===== src/rtl/ram_lsu_pkg.sv =====
// rtl/ram_lsu_pkg.sv - shared widths, state encoding and helpers for the load/store unit
`ifndef FULLW
`define FULLW 32
`endif
`ifndef WORD
`define WORD 4
`endif

package ram_lsu_pkg;

  // Three-state sequencer: idle/accept, RAM read data available, RAM write issued
  typedef enum logic [1:0] {
    ST_IDLE  = 2'd0,
    ST_READ  = 2'd1,
    ST_WRITE = 2'd2
  } lsu_state_e;

  // Width of the byte-lane index within a word (at least one bit)
  function automatic int lane_idx_w(input int lanes);
    return (lanes > 1) ? $clog2(lanes) : 1;
  endfunction

endpackage


===== src/rtl/ram_lsu_if.sv =====
// rtl/ram_lsu_if.sv - CPU-side request/response bundle for the load/store unit
`ifndef FULLW
`define FULLW 32
`endif

interface ram_lsu_if #(
  parameter int ADDR_BITS = `FULLW
);
  logic                 req_valid;
  logic                 req_ready;
  logic                 req_we;
  logic                 req_byte;
  logic [ADDR_BITS-1:0] req_addr;
  logic [`FULLW-1:0]    req_wdata;
  logic                 rsp_valid;
  logic [`FULLW-1:0]    rsp_rdata;
  logic                 rsp_err;

  modport master (
    output req_valid, req_we, req_byte, req_addr, req_wdata,
    input  req_ready, rsp_valid, rsp_rdata, rsp_err
  );

  modport slave (
    input  req_valid, req_we, req_byte, req_addr, req_wdata,
    output req_ready, rsp_valid, rsp_rdata, rsp_err
  );
endinterface


===== src/rtl/ram_lsu_byte_lane.sv =====
// rtl/ram_lsu_byte_lane.sv - combinational byte-lane extract and merge for little-endian words
module ram_lsu_byte_lane
  import ram_lsu_pkg::*;
#(
  parameter int BYTE_LANES = 4,
  localparam int LANE_W    = lane_idx_w(BYTE_LANES),
  localparam int W         = 8 * BYTE_LANES
) (
  input  logic [W-1:0]      word_i,
  input  logic [7:0]        byte_i,
  input  logic [LANE_W-1:0] lane_i,
  output logic [W-1:0]      ext_o,
  output logic [W-1:0]      merged_o
);

  // Byte n lives in bits [8n+7:8n]; extract zero-extends, merge replaces that lane only
  always_comb begin
    ext_o    = '0;
    merged_o = word_i;
    for (int n = 0; n < BYTE_LANES; n++) begin
      if (lane_i == LANE_W'(n)) begin
        ext_o[7:0]        = word_i[8*n +: 8];
        merged_o[8*n +: 8] = byte_i;
      end
    end
  end

endmodule


===== src/rtl/ram_lsu.sv =====
// rtl/ram_lsu.sv - load/store unit driving a word RAM; optional LSU_ALIGN_CHK_EN faults misaligned word accesses
`ifndef FULLW
`define FULLW 32
`endif
`ifndef WORD
`define WORD 4
`endif

module ram_lsu
  import ram_lsu_pkg::*;
#(
  parameter int ADDR_BITS  = `FULLW,
  parameter int BYTE_LANES = `WORD
) (
  input  logic              clk,
  input  logic              rst,
  ram_lsu_if.slave          bus,
  output logic [`FULLW-1:0] ram_wa_o,
  output logic [`FULLW-1:0] ram_wd_o,
  output logic              ram_we_o,
  output logic [`FULLW-1:0] ram_ra_o,
  input  logic [`FULLW-1:0] ram_out_i
);

  localparam int W      = `FULLW;
  localparam int LANE_W = lane_idx_w(BYTE_LANES);

  lsu_state_e state_q, state_d;

  // Request fields captured on the accept edge
  logic [ADDR_BITS-1:0] addr_q;
  logic [7:0]           wbyte_q;
  logic                 we_q;
  logic                 byte_q;
  logic                 fault_q;

  // Registered RAM-side and response-side outputs
  logic         ram_we_q,    ram_we_d;
  logic [W-1:0] ram_wa_q,    ram_wa_d;
  logic [W-1:0] ram_wd_q,    ram_wd_d;
  logic         rsp_valid_q, rsp_valid_d;
  logic [W-1:0] rsp_rdata_q, rsp_rdata_d;
  logic         rsp_err_q,   rsp_err_d;

  logic         accept;
  logic         misalign_req;
  logic [W-1:0] lane_byte;
  logic [W-1:0] lane_merged;

  function automatic logic [W-1:0] align_addr(input logic [ADDR_BITS-1:0] a);
    logic [ADDR_BITS-1:0] m;
    m             = a;
    m[LANE_W-1:0] = '0;
    return W'(m);
  endfunction

  assign bus.req_ready = (state_q == ST_IDLE);
  assign accept        = bus.req_valid && (state_q == ST_IDLE);

`ifdef LSU_ALIGN_CHK_EN
  // Only word accesses can fault; byte accesses are always naturally aligned
  assign misalign_req = ~bus.req_byte & (|bus.req_addr[LANE_W-1:0]);
`else
  // Low address bits are simply dropped, matching the RAM's word indexing
  assign misalign_req = 1'b0;
`endif

  // Read address follows the live request in IDLE so the RAM samples it on the accept edge
  assign ram_ra_o = (state_q == ST_IDLE) ? align_addr(bus.req_addr) : align_addr(addr_q);

  ram_lsu_byte_lane #(
    .BYTE_LANES (BYTE_LANES)
  ) u_lane (
    .word_i   (ram_out_i),
    .byte_i   (wbyte_q),
    .lane_i   (addr_q[LANE_W-1:0]),
    .ext_o    (lane_byte),
    .merged_o (lane_merged)
  );

  // State register; reset abandons any access in flight
  always_ff @(posedge clk or posedge rst) begin
    if (rst) state_q <= ST_IDLE;
    else     state_q <= state_d;
  end

  // Next-state: word stores go straight to WRITE, everything else reads the word first
  always_comb begin
    state_d = state_q;
    case (state_q)
      ST_IDLE: begin
        if (accept) begin
          if (bus.req_we && !bus.req_byte && !misalign_req) state_d = ST_WRITE;
          else                                              state_d = ST_READ;
        end
      end
      ST_READ:  state_d = (we_q && byte_q && !fault_q) ? ST_WRITE : ST_IDLE;
      ST_WRITE: state_d = ST_IDLE;
      default:  state_d = ST_IDLE;
    endcase
  end

  // Output next-values: the write strobe and the response pulse each last one cycle
  always_comb begin
    ram_we_d    = 1'b0;
    ram_wa_d    = ram_wa_q;
    ram_wd_d    = ram_wd_q;
    rsp_valid_d = 1'b0;
    rsp_rdata_d = rsp_rdata_q;
    rsp_err_d   = 1'b0;
    case (state_q)
      ST_IDLE: begin
        if (accept && bus.req_we && !bus.req_byte && !misalign_req) begin
          ram_we_d = 1'b1;
          ram_wa_d = align_addr(bus.req_addr);
          ram_wd_d = bus.req_wdata;
        end
      end
      ST_READ: begin
        if (fault_q) begin
          rsp_valid_d = 1'b1;
          rsp_err_d   = 1'b1;
          rsp_rdata_d = '0;
        end else if (we_q) begin
          ram_we_d = 1'b1;
          ram_wa_d = align_addr(addr_q);
          ram_wd_d = lane_merged;
        end else begin
          rsp_valid_d = 1'b1;
          rsp_rdata_d = byte_q ? lane_byte : ram_out_i;
        end
      end
      ST_WRITE: begin
        rsp_valid_d = 1'b1;
        rsp_rdata_d = '0;
      end
      default: ;
    endcase
  end

  // Output and request-capture registers
  always_ff @(posedge clk or posedge rst) begin
    if (rst) begin
      ram_we_q    <= 1'b0;
      ram_wa_q    <= '0;
      ram_wd_q    <= '0;
      rsp_valid_q <= 1'b0;
      rsp_rdata_q <= '0;
      rsp_err_q   <= 1'b0;
      addr_q      <= '0;
      wbyte_q     <= '0;
      we_q        <= 1'b0;
      byte_q      <= 1'b0;
      fault_q     <= 1'b0;
    end else begin
      ram_we_q    <= ram_we_d;
      ram_wa_q    <= ram_wa_d;
      ram_wd_q    <= ram_wd_d;
      rsp_valid_q <= rsp_valid_d;
      rsp_rdata_q <= rsp_rdata_d;
      rsp_err_q   <= rsp_err_d;
      if (accept) begin
        addr_q  <= bus.req_addr;
        wbyte_q <= bus.req_wdata[7:0];
        we_q    <= bus.req_we;
        byte_q  <= bus.req_byte;
        fault_q <= misalign_req;
      end
    end
  end

  assign ram_we_o      = ram_we_q;
  assign ram_wa_o      = ram_wa_q;
  assign ram_wd_o      = ram_wd_q;
  assign bus.rsp_valid = rsp_valid_q;
  assign bus.rsp_rdata = rsp_rdata_q;
  assign bus.rsp_err   = rsp_err_q;

endmodule

===== src/flat_wrapper.sv =====
// flat-port wrapper written by rule: the top's interface ports become plain ports
module ram_lsu_flat import ram_lsu_pkg::*;
#(
  parameter int ADDR_BITS  = `FULLW,
  parameter int BYTE_LANES = `WORD
)
  (clk, rst, ram_wa_o, ram_wd_o, ram_we_o, ram_ra_o, ram_out_i, bus_req_valid, bus_req_we, bus_req_byte, bus_req_addr, bus_req_wdata, bus_req_ready, bus_rsp_valid, bus_rsp_rdata, bus_rsp_err);
  ram_lsu_if #(.ADDR_BITS(ADDR_BITS)) bus_i ();
  input  logic clk;
  input  logic rst;
  output logic [`FULLW-1:0] ram_wa_o;
  output logic [`FULLW-1:0] ram_wd_o;
  output logic ram_we_o;
  output logic [`FULLW-1:0] ram_ra_o;
  input  logic [`FULLW-1:0] ram_out_i;
  input wire logic [$bits(bus_i.req_valid)-1:0] bus_req_valid;
  input wire logic [$bits(bus_i.req_we)-1:0] bus_req_we;
  input wire logic [$bits(bus_i.req_byte)-1:0] bus_req_byte;
  input wire logic [$bits(bus_i.req_addr)-1:0] bus_req_addr;
  input wire logic [$bits(bus_i.req_wdata)-1:0] bus_req_wdata;
  output wire logic [$bits(bus_i.req_ready)-1:0] bus_req_ready;
  output wire logic [$bits(bus_i.rsp_valid)-1:0] bus_rsp_valid;
  output wire logic [$bits(bus_i.rsp_rdata)-1:0] bus_rsp_rdata;
  output wire logic [$bits(bus_i.rsp_err)-1:0] bus_rsp_err;
  assign bus_i.req_valid = bus_req_valid;
  assign bus_i.req_we = bus_req_we;
  assign bus_i.req_byte = bus_req_byte;
  assign bus_i.req_addr = bus_req_addr;
  assign bus_i.req_wdata = bus_req_wdata;
  assign bus_req_ready = bus_i.req_ready;
  assign bus_rsp_valid = bus_i.rsp_valid;
  assign bus_rsp_rdata = bus_i.rsp_rdata;
  assign bus_rsp_err = bus_i.rsp_err;
  ram_lsu #(.ADDR_BITS(ADDR_BITS), .BYTE_LANES(BYTE_LANES)) u_core (.clk(clk), .rst(rst), .bus(bus_i), .ram_wa_o(ram_wa_o), .ram_wd_o(ram_wd_o), .ram_we_o(ram_we_o), .ram_ra_o(ram_ra_o), .ram_out_i(ram_out_i));
endmodule

===== config.mk =====
export PLATFORM = asap7
export DESIGN_NAME = ram_lsu_flat
export DESIGN_NICKNAME = d
export VERILOG_FILES = /design/src/rtl/ram_lsu_pkg.sv /design/src/rtl/ram_lsu_if.sv /design/src/rtl/ram_lsu_byte_lane.sv /design/src/rtl/ram_lsu.sv /design/src/flat_wrapper.sv
export SDC_FILE = /design/constraint.sdc
export NUM_CORES = 1
export LEC_CHECK = 0
export ABC_AREA = 1
export BUFFER_PORTS_ARGS = -buffer_cell BUFx2_ASAP7_75t_R
export CORE_MARGIN = 0.5
export CORE_UTILIZATION = 53
export CORNER = TC
export CTS_CLUSTER_SIZE = 20
export DETAILED_ROUTE_END_ITERATION = 7
export PLACE_DENSITY = 0.78
export SLEW_MARGIN = 20
export SYNTH_ARGS = -nofsm -noshare
export SYNTH_HDL_FRONTEND = slang
export SYNTH_HIERARCHICAL = 1
export SYNTH_MINIMUM_KEEP_SIZE = 0
export SYNTH_SLANG_ARGS = --single-unit

===== constraint.sdc =====
# times in ps, capacitances in fF
create_clock -name clk -period 1600 [get_ports clk]
set_input_delay 480 -clock clk [delete_from_list [all_inputs] [get_ports clk]]
set_output_delay 480 -clock clk [all_outputs]
set_load 0.5 [all_outputs]

==> impl_metrics.py, run 1 <==
metrics = {
    "timing": {
        "tightest_slew_ps": 232,
        "finalHoldViolCount": 0,
        "finalCriticalPeriod_ps": 1023,
        "clock.fmax_mhz": 977,
        "setup_slack_ps": 577,
        "max_slew_margin_pct": 27.4,
        "worst_clock_skew_ps": 5.32,
        "fin_crit_sh_pct": 63.9,
        "maxSlewViolCount": 0,
        "setup_viol": 0,
        "tns_ps": 0,
        "rsz0062_at_grt": "no",
    },
    "detailed_routing": {
        "drt-total-wl_um": 3160,
        "firstDrtPassIters": 4,
        "via_per_inst": 6.68,
        "avgRoutedWirePerCell_um": 1.94,
        "drt_iter0_drc": 267,
        "dr_total_vias": 10900,
        "drcViolationCount": 0,
        "ant_nets": 0,
    },
    "clock_network": {
        "root_buffer": "BUFx4",
        "clock_latency_ps": 85,
        "clock-sinks": 140,
        "cts_resized": 0,
        "cts_setup_buffers": 0,
        "hold_buffers": 0,
        "cts_tree": "built",
        "cts-buffers-inserted": 17,
        "path_clk_slew_ps": 18,
        "htree_levels": 4,
        "cts_buffer_depth": 2,
    },
    "job": {
        "max_cap_viol_count": 0,
    },
    "critical_path": {
        "cp_top_family": "buffers and inverters",
        "cp.arrival_ps": 543,
        "cp-start-kind": "primary input",
        "cp_slowest_stage_delay_ps": 23,
        "critical-path-slowest-cell": "AO21x1",
        "required_ps": 1120,
        "crit_fanout": 3,
        "crit_chain": "BUFx2 -> AO21x1 -> BUFx2",
        "crit_path_end_kind": "output pin",
        "path_buf_inv": 2,
        "critical_path_class": "in2out",
        "crit_top_cell": "BUFx2",
    },
    "pwr": {
        "powerDensity_mw_per_mm2": 2780,
        "p_leak_nw": 109,
        "ir_drop_uv": 1470,
    },
    "hold_path": {
        "hp-class": "reg2reg",
    },
    "logic_synthesis": {
        "synth_simple_gate_area_share_pct": 25.6,
        "synth_compound_area_share_pct": 25.8,
        "ys_warn_count": 34,
        "seq_area_frac_synth_pct": 36.2,
        "synthCells": 1174,
        "synth_xor_area_share_pct": 0,
        "synthAdderAreaFrac_pct": 0,
        "netlist_area_um2": 147,
        "synth_comb_area_leader": "compound AO/OA/AOI/OAI gates",
        "synth.avg_cell_area_um2": 0.125,
        "ys_seq_elements": 140,
        "yosysUniqueCellTypes": 30,
    },
    "final_layout": {
        "final_common_cell": "BUFx2",
        "areaGrowthSynthToFinish_pct": 16.9,
        "fin_nets": 1592,
        "layout_common_cells": "229 x BUFx2, 212 x NAND2x1, 186 x OAI21x1",
        "diodes": 0,
        "final_cell_area_um2": 171,
        "drive_gt1_share_pct": 22.3,
    },
    "floorplanning": {
        "die-width_um": 17.6,
        "initial_utilization_pct": 53.7,
        "core_um2": 273,
        "die_area_um2": 311,
        "die_h_um": 17.6,
        "num_io_pins": 233,
        "rows": 61,
    },
    "grt": {
        "first_global_vias": 9969,
        "grt_max_degree": 84,
        "grt_pass1_wl_um": 4950,
        "globalRoute.totalOverflow": 0,
        "track_usage_pct": 12.6,
    },
    "place": {
        "placed_cell_area_um2": 166,
        "port_buffers": 227,
        "gp_congestion": 0.581,
        "place_hpwl_um": 2300,
        "dp_slack_ps": 578,
    },
    "run_status": {
        "status": "completed",
    },
}
==> final cells by class <==
cell class / instances / area [µm²]
tie cells: 169 / 7.39
well taps: 122 / 3.56
fillers: 1487 / 102
multi-input cells: 739 / 75.3
repair buffers: 242 / 18.4
clock inverters: 10 / 1.18
flip-flops and latches: 140 / 53.1
inverters: 182 / 8.35
clock buffers: 22 / 4.10
==> synthesized netlist by cell type <==
cell type	instances	area (µm²)
NOR2x2	8	1.17
OA21x2	1	0.102
INVx4	1	0.0875
BUFx5	1	0.117
BUFx2	78	5.69
BUFx4f	3	0.350
NOR2x1	125	10.9
AO21x2	10	1.02
NAND2x1	212	18.5
TIEHIx1	1	0.0437
NAND2x2	11	1.60
NOR3x1	16	2.57
AND3x1	8	0.700
INVx3	1	0.0729
AND2x2	16	1.40
NOR3x2	1	0.292
TIELOx1	2	0.0875
AOI22x1	17	2.48
OAI21x1	186	21.7
AOI21x1	17	1.98
INVx2	9	0.525
BUFx6f	14	2.04
NAND3x2	1	0.292
INVx11	1	0.190
INVx1	170	7.44
AO21x1	94	8.22
BUFx12f	2	0.525
BUFx3	12	1.05
OAI22x1	16	2.33
DFFASRHQNx1	140	53.1
==> per-stage QoR <==
stage	cells	util (%)	power, mW	hold slack [ps]
final	1626	62.8	0.476	56.0
after global routing	1626	62.8	0.493	57.7
after CTS	1624	62.6	0.476	56.0
after detailed placement	1592	60.6	0.375	56.0
after global placement	1592	60.6	0.374	55.5
after floorplan	1340	-	0.325	53.9
==> worst register-to-register path, stage delays in order (launching register included) <==
cell         delay [ps]
DFFASRHQNx1          65
BUFx6f               79
NOR3x2              131
AOI21x1             112
BUFx3               111
NAND2x1              58
NAND2x1              19
==> sequential cells by signal, indices dropped and copies added (netlist names) <==
name                  flops
u_core/byte_q             1
u_core/state_q            2
u_core/ram_wd_o          32
u_core/ram_we_o           1
u_core/bus.rsp_rdata     32
u_core/addr_q            32
u_core/wbyte_q            8
u_core/bus.rsp_valid      1
u_core/we_q               1
u_core/ram_wa_o          30
==> where the power goes <==
| part | internal, mW | total [mW] | switching [mW] |
|---|---|---|---|
| Sequential | 0.142 | 0.161 | 0.0189 |
| Combinational | 0.0882 | 0.214 | 0.126 |
| Clock | 0.0556 | 0.102 | 0.0459 |
==> layer usage <==
layer | vias up | global-route usage (%) | wire length (µm)
M4 | 144 | 3.67 | 356
M2 | 5805 | 31.0 | 1170
M3 | 808 | 24.2 | 1500
M1 | 4101 | - | -
M6 | 0 | 0 | 0
M5 | 0 | 3.26 | 128
M7 | - | 0 | 0
==> cell families (layout without fill, tap and decap cells) <==
logic type             count (synthesis)  after routing
DFF                                  140            140
AOI/OAI and AO/OA                    341            341
other                                  3            169
and+or+nand+nor                      398            398
buffers and inverters                292            456
==> worst paths after layout <==
kind	start	end	slack (ps)	cells past startpoint
max	bus_req_addr[8]	ram_ra_o[8]	577	3
min	u_core/bus.rsp_rdata[4]	u_core/bus.rsp_rdata[4]	56	1
max reg2reg	u_core/state_q[0]	u_core/ram_wd_o[22]	1005	6
min reg2reg	u_core/bus.rsp_rdata[4]	u_core/bus.rsp_rdata[4]	56	1
max in group asynchronous	rst	u_core/bus.rsp_rdata[7]	980	5
min in group asynchronous	rst	u_core/ram_wa_o[15]	419	2
No activity file was read; power rests on OpenSTA's default activity.
==> run 2, diff against run 1 <==
Settings changed: ABC_AREA 1 to 0, CORE_UTILIZATION 53 to 50, PLACE_DENSITY 0.78 to 0.79.
Clock period 1600 ps to 822 ps, I/O delays scaled along.
==> impl_metrics.py, run 2 <==
metrics = {
    "run_status": {
        "status": "completed",
    },
    "final_layout": {
        "final_cell_area_um2": 145,
        "drive_gt1_share_pct": 39.7,
        "final_common_cell": "BUFx2",
        "areaGrowthSynthToFinish_pct": 22.4,
        "layout_common_cells": "228 x BUFx2, 153 x INVx1, 140 x DFFASRHQNx1, 140 x TIEHIx1, 114 x AO21x1",
        "diodes": 0,
        "fin_util_pct": 62.6,
        "fin_nets": 1327,
        "fin_cells": 1351,
    },
    "hold_path": {
        "hp-class": "reg2reg",
    },
    "timing": {
        "worst_clock_skew_ps": 5.89,
        "clock.fmax_mhz": 1370,
        "fin_crit_sh_pct": 88.6,
        "finalCriticalPeriod_ps": 728,
        "max_slew_margin_pct": 25.1,
        "rsz0062_at_grt": "no",
        "maxSlewViolCount": 0,
        "tightest_slew_ps": 240,
        "tns_ps": 0,
        "finalHoldViolCount": 0,
        "setup_viol": 0,
    },
    "floorplanning": {
        "die-width_um": 16.4,
        "num_io_pins": 233,
        "die_area_um2": 269,
        "initial_utilization_pct": 51.2,
        "rows": 56,
        "core_um2": 232,
        "die_h_um": 16.4,
    },
    "place": {
        "gp_congestion": 0.583,
        "placed_cell_area_um2": 139,
        "dp.cells": 1315,
        "place_hpwl_um": 1980,
        "port_buffers": 227,
    },
    "logic_synthesis": {
        "synth_top_area_share_pct": 44.7,
        "yosysMostFrequentCell": "INVx1",
        "ys_seq_elements": 140,
        "yosys.area.top_type": "DFFASRHQNx1",
        "seq_area_frac_synth_pct": 44.7,
        "ys_warn_count": 34,
        "synthArstFlopShare_pct": 100,
        "synthTopCellsByCount": "155 x INVx1, 140 x DFFASRHQNx1, 114 x AO21x1, 105 x OA21x2, 76 x BUFx2",
        "synth.avg_cell_area_um2": 0.132,
        "synthCells": 899,
        "netlist_area_um2": 119,
        "yosysUniqueCellTypes": 28,
        "ys.flop_type": "DFFASRHQNx1",
        "synth.area.top_cells": "DFFASRHQNx1 45%, OA21x2 9.0%, AO21x1 8.4%, INVx1 5.7%, AND3x1 4.9%",
    },
    "detailed_routing": {
        "avgRoutedWirePerCell_um": 2.06,
        "dr_total_vias": 9250,
        "ant_nets": 0,
        "drcViolationCount": 0,
        "drt_iter0_drc": 178,
        "via_per_inst": 6.85,
        "firstDrtPassIters": 4,
        "drt-total-wl_um": 2790,
    },
    "critical_path": {
        "critical_path_class": "reg2out",
        "cp.arrival_ps": 482,
        "crit_path_end_kind": "output pin",
        "crit_fanout": 61,
        "required_ps": 575,
        "cp-start-kind": "flip-flop",
    },
    "grt": {
        "grt_max_degree": 96,
        "top_usage_layer": "M2",
        "globalRoute.totalOverflow": 0,
        "use_m4_pct": 4.61,
        "track_usage_pct": 12.7,
        "first_global_vias": 8391,
        "grt_use_m2_pct": 31.1,
        "grt_pass1_wl_um": 4320,
        "grt_util_m3_pct": 23.6,
    },
    "clock_network": {
        "cts_buffer_depth": 2,
        "clock-sinks": 140,
        "clock_latency_ps": 85,
        "root_buffer": "BUFx4",
        "htree_levels": 4,
        "cts_setup_buffers": 0,
        "cts_resized": 0,
        "cts-buffers-inserted": 17,
        "cts_tree": "built",
        "path_clk_slew_ps": 16,
        "hold_buffers": 0,
    },
    "pwr": {
        "powerDensity_mw_per_mm2": 6610,
        "ir_drop_uv": 2040,
        "p_leak_nw": 99.3,
    },
    "job": {
        "max_cap_viol_count": 0,
    },
}
## run 2: metal layers
metal  share of wire (%)  wire [µm]
M6                     0          0
M3                    47       1300
M2                    35        969
M5                   4.4        122
M7                     0          0
M4                    14        396
## run 2: where the power goes
group | switching [mW] | internal [mW] | total, mW
registers | 0.0303 | 0.309 | 0.339
logic | 0.197 | 0.228 | 0.425
clock network | 0.0910 | 0.105 | 0.196
total | 0.318 | 0.642 | 0.960
## run 2: final timing paths
path / from / end / slack (ps) / cells after the start
min in group asynchronous: rst / u_core/bus.rsp_rdata[16] / 165 / 2
max reg2reg: u_core/state_q[0] / u_core/addr_q[2] / 253 / 5
min reg2reg: u_core/bus.rsp_rdata[26] / u_core/bus.rsp_rdata[26] / 69 / 2
min: u_core/bus.rsp_rdata[26] / u_core/bus.rsp_rdata[26] / 69 / 2
max: u_core/state_q[0] / ram_ra_o[12] / 94 / 4
max in group asynchronous: rst / u_core/addr_q[30] / 463 / 5
## run 2: critical path, cell delays in order (launching register included)
cell and delay [ps]:
DFFASRHQNx1 87, NAND2x2 87, INVx2 123, OA21x2 57, BUFx2 20
## run 2: logic make-up (layout without fill, tap and decap cells)
family                 Yosys count  count (layout)  synth area share, %
AND/OR/NAND/NOR                189             189                 14.3
buffers and inverters          252             426                 12.3
AO/OA/AOI/OAI                  315             315                 28.6
flip-flops                     140             140                 44.7
other                            3             169                0.111
## run 2: layout make-up
cell class | count | area [µm²]
tie | 169 | 7.39
clock buffer | 20 | 3.85
multi-input combinational | 504 | 50.8
inverter | 159 | 7.14
tap | 112 | 3.27
sequential | 140 | 53.1
clock inverter | 12 | 1.66
fill | 1237 | 86.6
timing repair buffer | 235 | 18.1
## run 2: metrics by stage
| stage | setup slack (ps) | hold WS [ps] | power [mW] |
|---|---|---|---|
| final | 93.5 | 69.5 | 0.960 |
| after global routing | 72.2 | 72.0 | 0.994 |
| after CTS | 99.7 | 69.8 | 0.958 |
| after detailed placement | 192 | 69.8 | 0.763 |
| after global placement | 197 | 69.7 | 0.758 |
| after floorplan | 197 | 68.7 | 0.648 |
==> run 3, diff against run 2 <==
--- a/config.mk
+++ b/config.mk
@@ -14,2 +14,3 @@
 export DETAILED_ROUTE_END_ITERATION = 7
+export GPL_ROUTABILITY_DRIVEN = 0
 export PLACE_DENSITY = 0.79
==> constraint.sdc (replaced) <==
# times in ps, capacitances in fF
create_clock -name clk -period 822 [get_ports clk]
set_input_delay 205.5 -clock clk [delete_from_list [all_inputs] [get_ports clk]]
set_output_delay 205.5 -clock clk [all_outputs]
set_load 0.5 [all_outputs]
==> impl_metrics.py, run 3 (synthesis gave the netlist of run 2 again) <==
metrics = {
    "pwr": {
        "p_seq_share_pct": 35.4,
        "switchingPower_mw": 0.320,
        "pwr-share-clk_pct": 20.3,
        "p_leak_nw": 99.3,
        "switching_share_pct": 33.4,
        "powerDensity_mw_per_mm2": 6600,
        "pwr-share-comb_pct": 44.4,
        "ir_drop_uv": 2040,
        "power.internal_mw": 0.639,
    },
    "floorplanning": {
        "die_area_um2": 269,
        "core_um2": 232,
        "num_io_pins": 233,
        "die_h_um": 16.4,
        "initial_utilization_pct": 51.2,
        "die-width_um": 16.4,
        "rows": 56,
    },
    "timing": {
        "tightest_slew_ps": 224,
        "setup_slack_ps": 165,
        "worst_clock_skew_ps": 4.89,
        "finalCriticalPeriod_ps": 657,
        "timing.hold.ws_ps": 70.4,
        "clock.fmax_mhz": 1520,
        "tns_ps": 0,
        "fin_crit_sh_pct": 79.9,
        "rsz0062_at_grt": "no",
        "maxSlewViolCount": 0,
        "finalHoldViolCount": 0,
        "max_slew_margin_pct": 30.1,
        "setup_viol": 0,
    },
    "clock_network": {
        "clock-sinks": 140,
        "path_clk_slew_ps": 16,
        "root_buffer": "BUFx4",
        "hold_buffers": 0,
        "cts-buffers-inserted": 17,
        "cts_tree": "built",
        "clock_latency_ps": 84,
        "cts_buffer_depth": 2,
        "htree_levels": 4,
        "cts_resized": 0,
        "cts_setup_buffers": 0,
    },
    "grt": {
        "first_global_vias": 8569,
        "globalRoute.totalOverflow": 0,
        "grt_pass1_wl_um": 4360,
        "track_usage_pct": 12.9,
        "grt_max_degree": 92,
    },
    "detailed_routing": {
        "dr_total_vias": 9432,
        "avgRoutedWirePerCell_um": 2.11,
        "drt_iter0_drc": 275,
        "via_per_inst": 6.98,
        "ant_nets": 0,
        "drcViolationCount": 0,
        "drt-total-wl_um": 2860,
        "firstDrtPassIters": 4,
    },
    "critical_path": {
        "crit_chain": "NAND2x2 -> INVx2 -> OA21x2 -> BUFx2",
        "critical_path_class": "reg2out",
        "cp_slowest_stage_delay_ps": 113,
        "required_ps": 617,
        "cp.arrival_ps": 451,
        "critical-path-slowest-cell": "INVx2",
        "crit_fanout": 51,
        "crit_path_end_kind": "output pin",
        "cp-start-kind": "flip-flop",
    },
    "final_layout": {
        "fin_nets": 1328,
        "final_common_cell": "BUFx2",
        "drive_gt1_share_pct": 39.8,
        "diodes": 0,
        "layout_common_cells": "227 x BUFx2, 153 x INVx1, 140 x DFFASRHQNx1, 140 x TIEHIx1, 114 x AO21x1",
        "areaGrowthSynthToFinish_pct": 22.6,
        "final_cell_area_um2": 145,
    },
    "place": {
        "placed_cell_area_um2": 139,
        "place_hpwl_um": 2010,
        "dp_slack_ps": 250,
        "port_buffers": 227,
    },
    "run_status": {
        "status": "completed",
    },
    "job": {
        "max_cap_viol_count": 0,
    },
    "hold_path": {
        "hp-class": "reg2reg",
    },
}
==> run 3: cell count changes in the layout (fill, tap and decap cells not counted), sizes merged <==
cell / previous run / this run
CKINVDC: 2 / 3
==> run 3: critical path: cells and delay by family (launching register included) <==
| kind | cells | cell delay (ps) |
|---|---|---|
| buffers and inverters | 2 | 133 |
| DFF | 1 | 87 |
| and+or+nand+nor | 1 | 78 |
| AOI/OAI and AO/OA | 1 | 54 |
==> run 3: cell type report <==
cell class	count	area, µm²
fill	1265	86.4
sequential	140	53.1
multi-input combinational	504	50.8
timing repair buffer	236	18.2
tie	169	7.39
inverter	159	7.14
clock buffer	19	3.72
tap	112	3.27
clock inverter	13	1.94
==> run 3: routing by layer <==
| metal | part of all wire (%) | routed length [µm] | GRT usage, % |
|---|---|---|---|
| M7 | 0 | 0 | 0 |
| M6 | 0 | 0 | 0 |
| M5 | 4.2 | 121 | 3.90 |
| M4 | 14 | 389 | 3.81 |
| M3 | 48 | 1360 | 24.8 |
| M2 | 35 | 987 | 31.1 |
==> run 3: final timing paths <==
kind | startpoint | end | slack (ps) | cells past startpoint
min in group asynchronous | rst | u_core/ram_wa_o[2] | 123 | 2
worst min register to register | u_core/bus.rsp_rdata[7] | u_core/bus.rsp_rdata[7] | 70 | 2
worst max-delay path | u_core/state_q[0] | ram_ra_o[14] | 165 | 4
worst max register to register | u_core/state_q[0] | u_core/addr_q[29] | 307 | 6
worst min-delay path | u_core/bus.rsp_rdata[7] | u_core/bus.rsp_rdata[7] | 70 | 2
max in group asynchronous | rst | u_core/ram_we_o | 563 | 4
==> run 3: stage by stage <==
step	utilization, %	instances	total power [mW]
after CTS	62.2	1348	0.958
final	62.7	1352	0.960
after floorplan	-	1065	0.648
after global routing	62.7	1352	0.992
after global placement	59.8	1316	0.759
after detailed placement	59.8	1316	0.764
==> run 3: power groups by stage <==
stage          Combinational, mW  Sequential [mW]  Clock (mW)
2_1_floorplan              0.308            0.339           0
3_3_place_gp               0.417            0.343           0
3_5_place_dp               0.420            0.344           0
4_1_cts                    0.422            0.340       0.195
5_1_grt                    0.447            0.343       0.202
6_report                   0.426            0.339       0.194
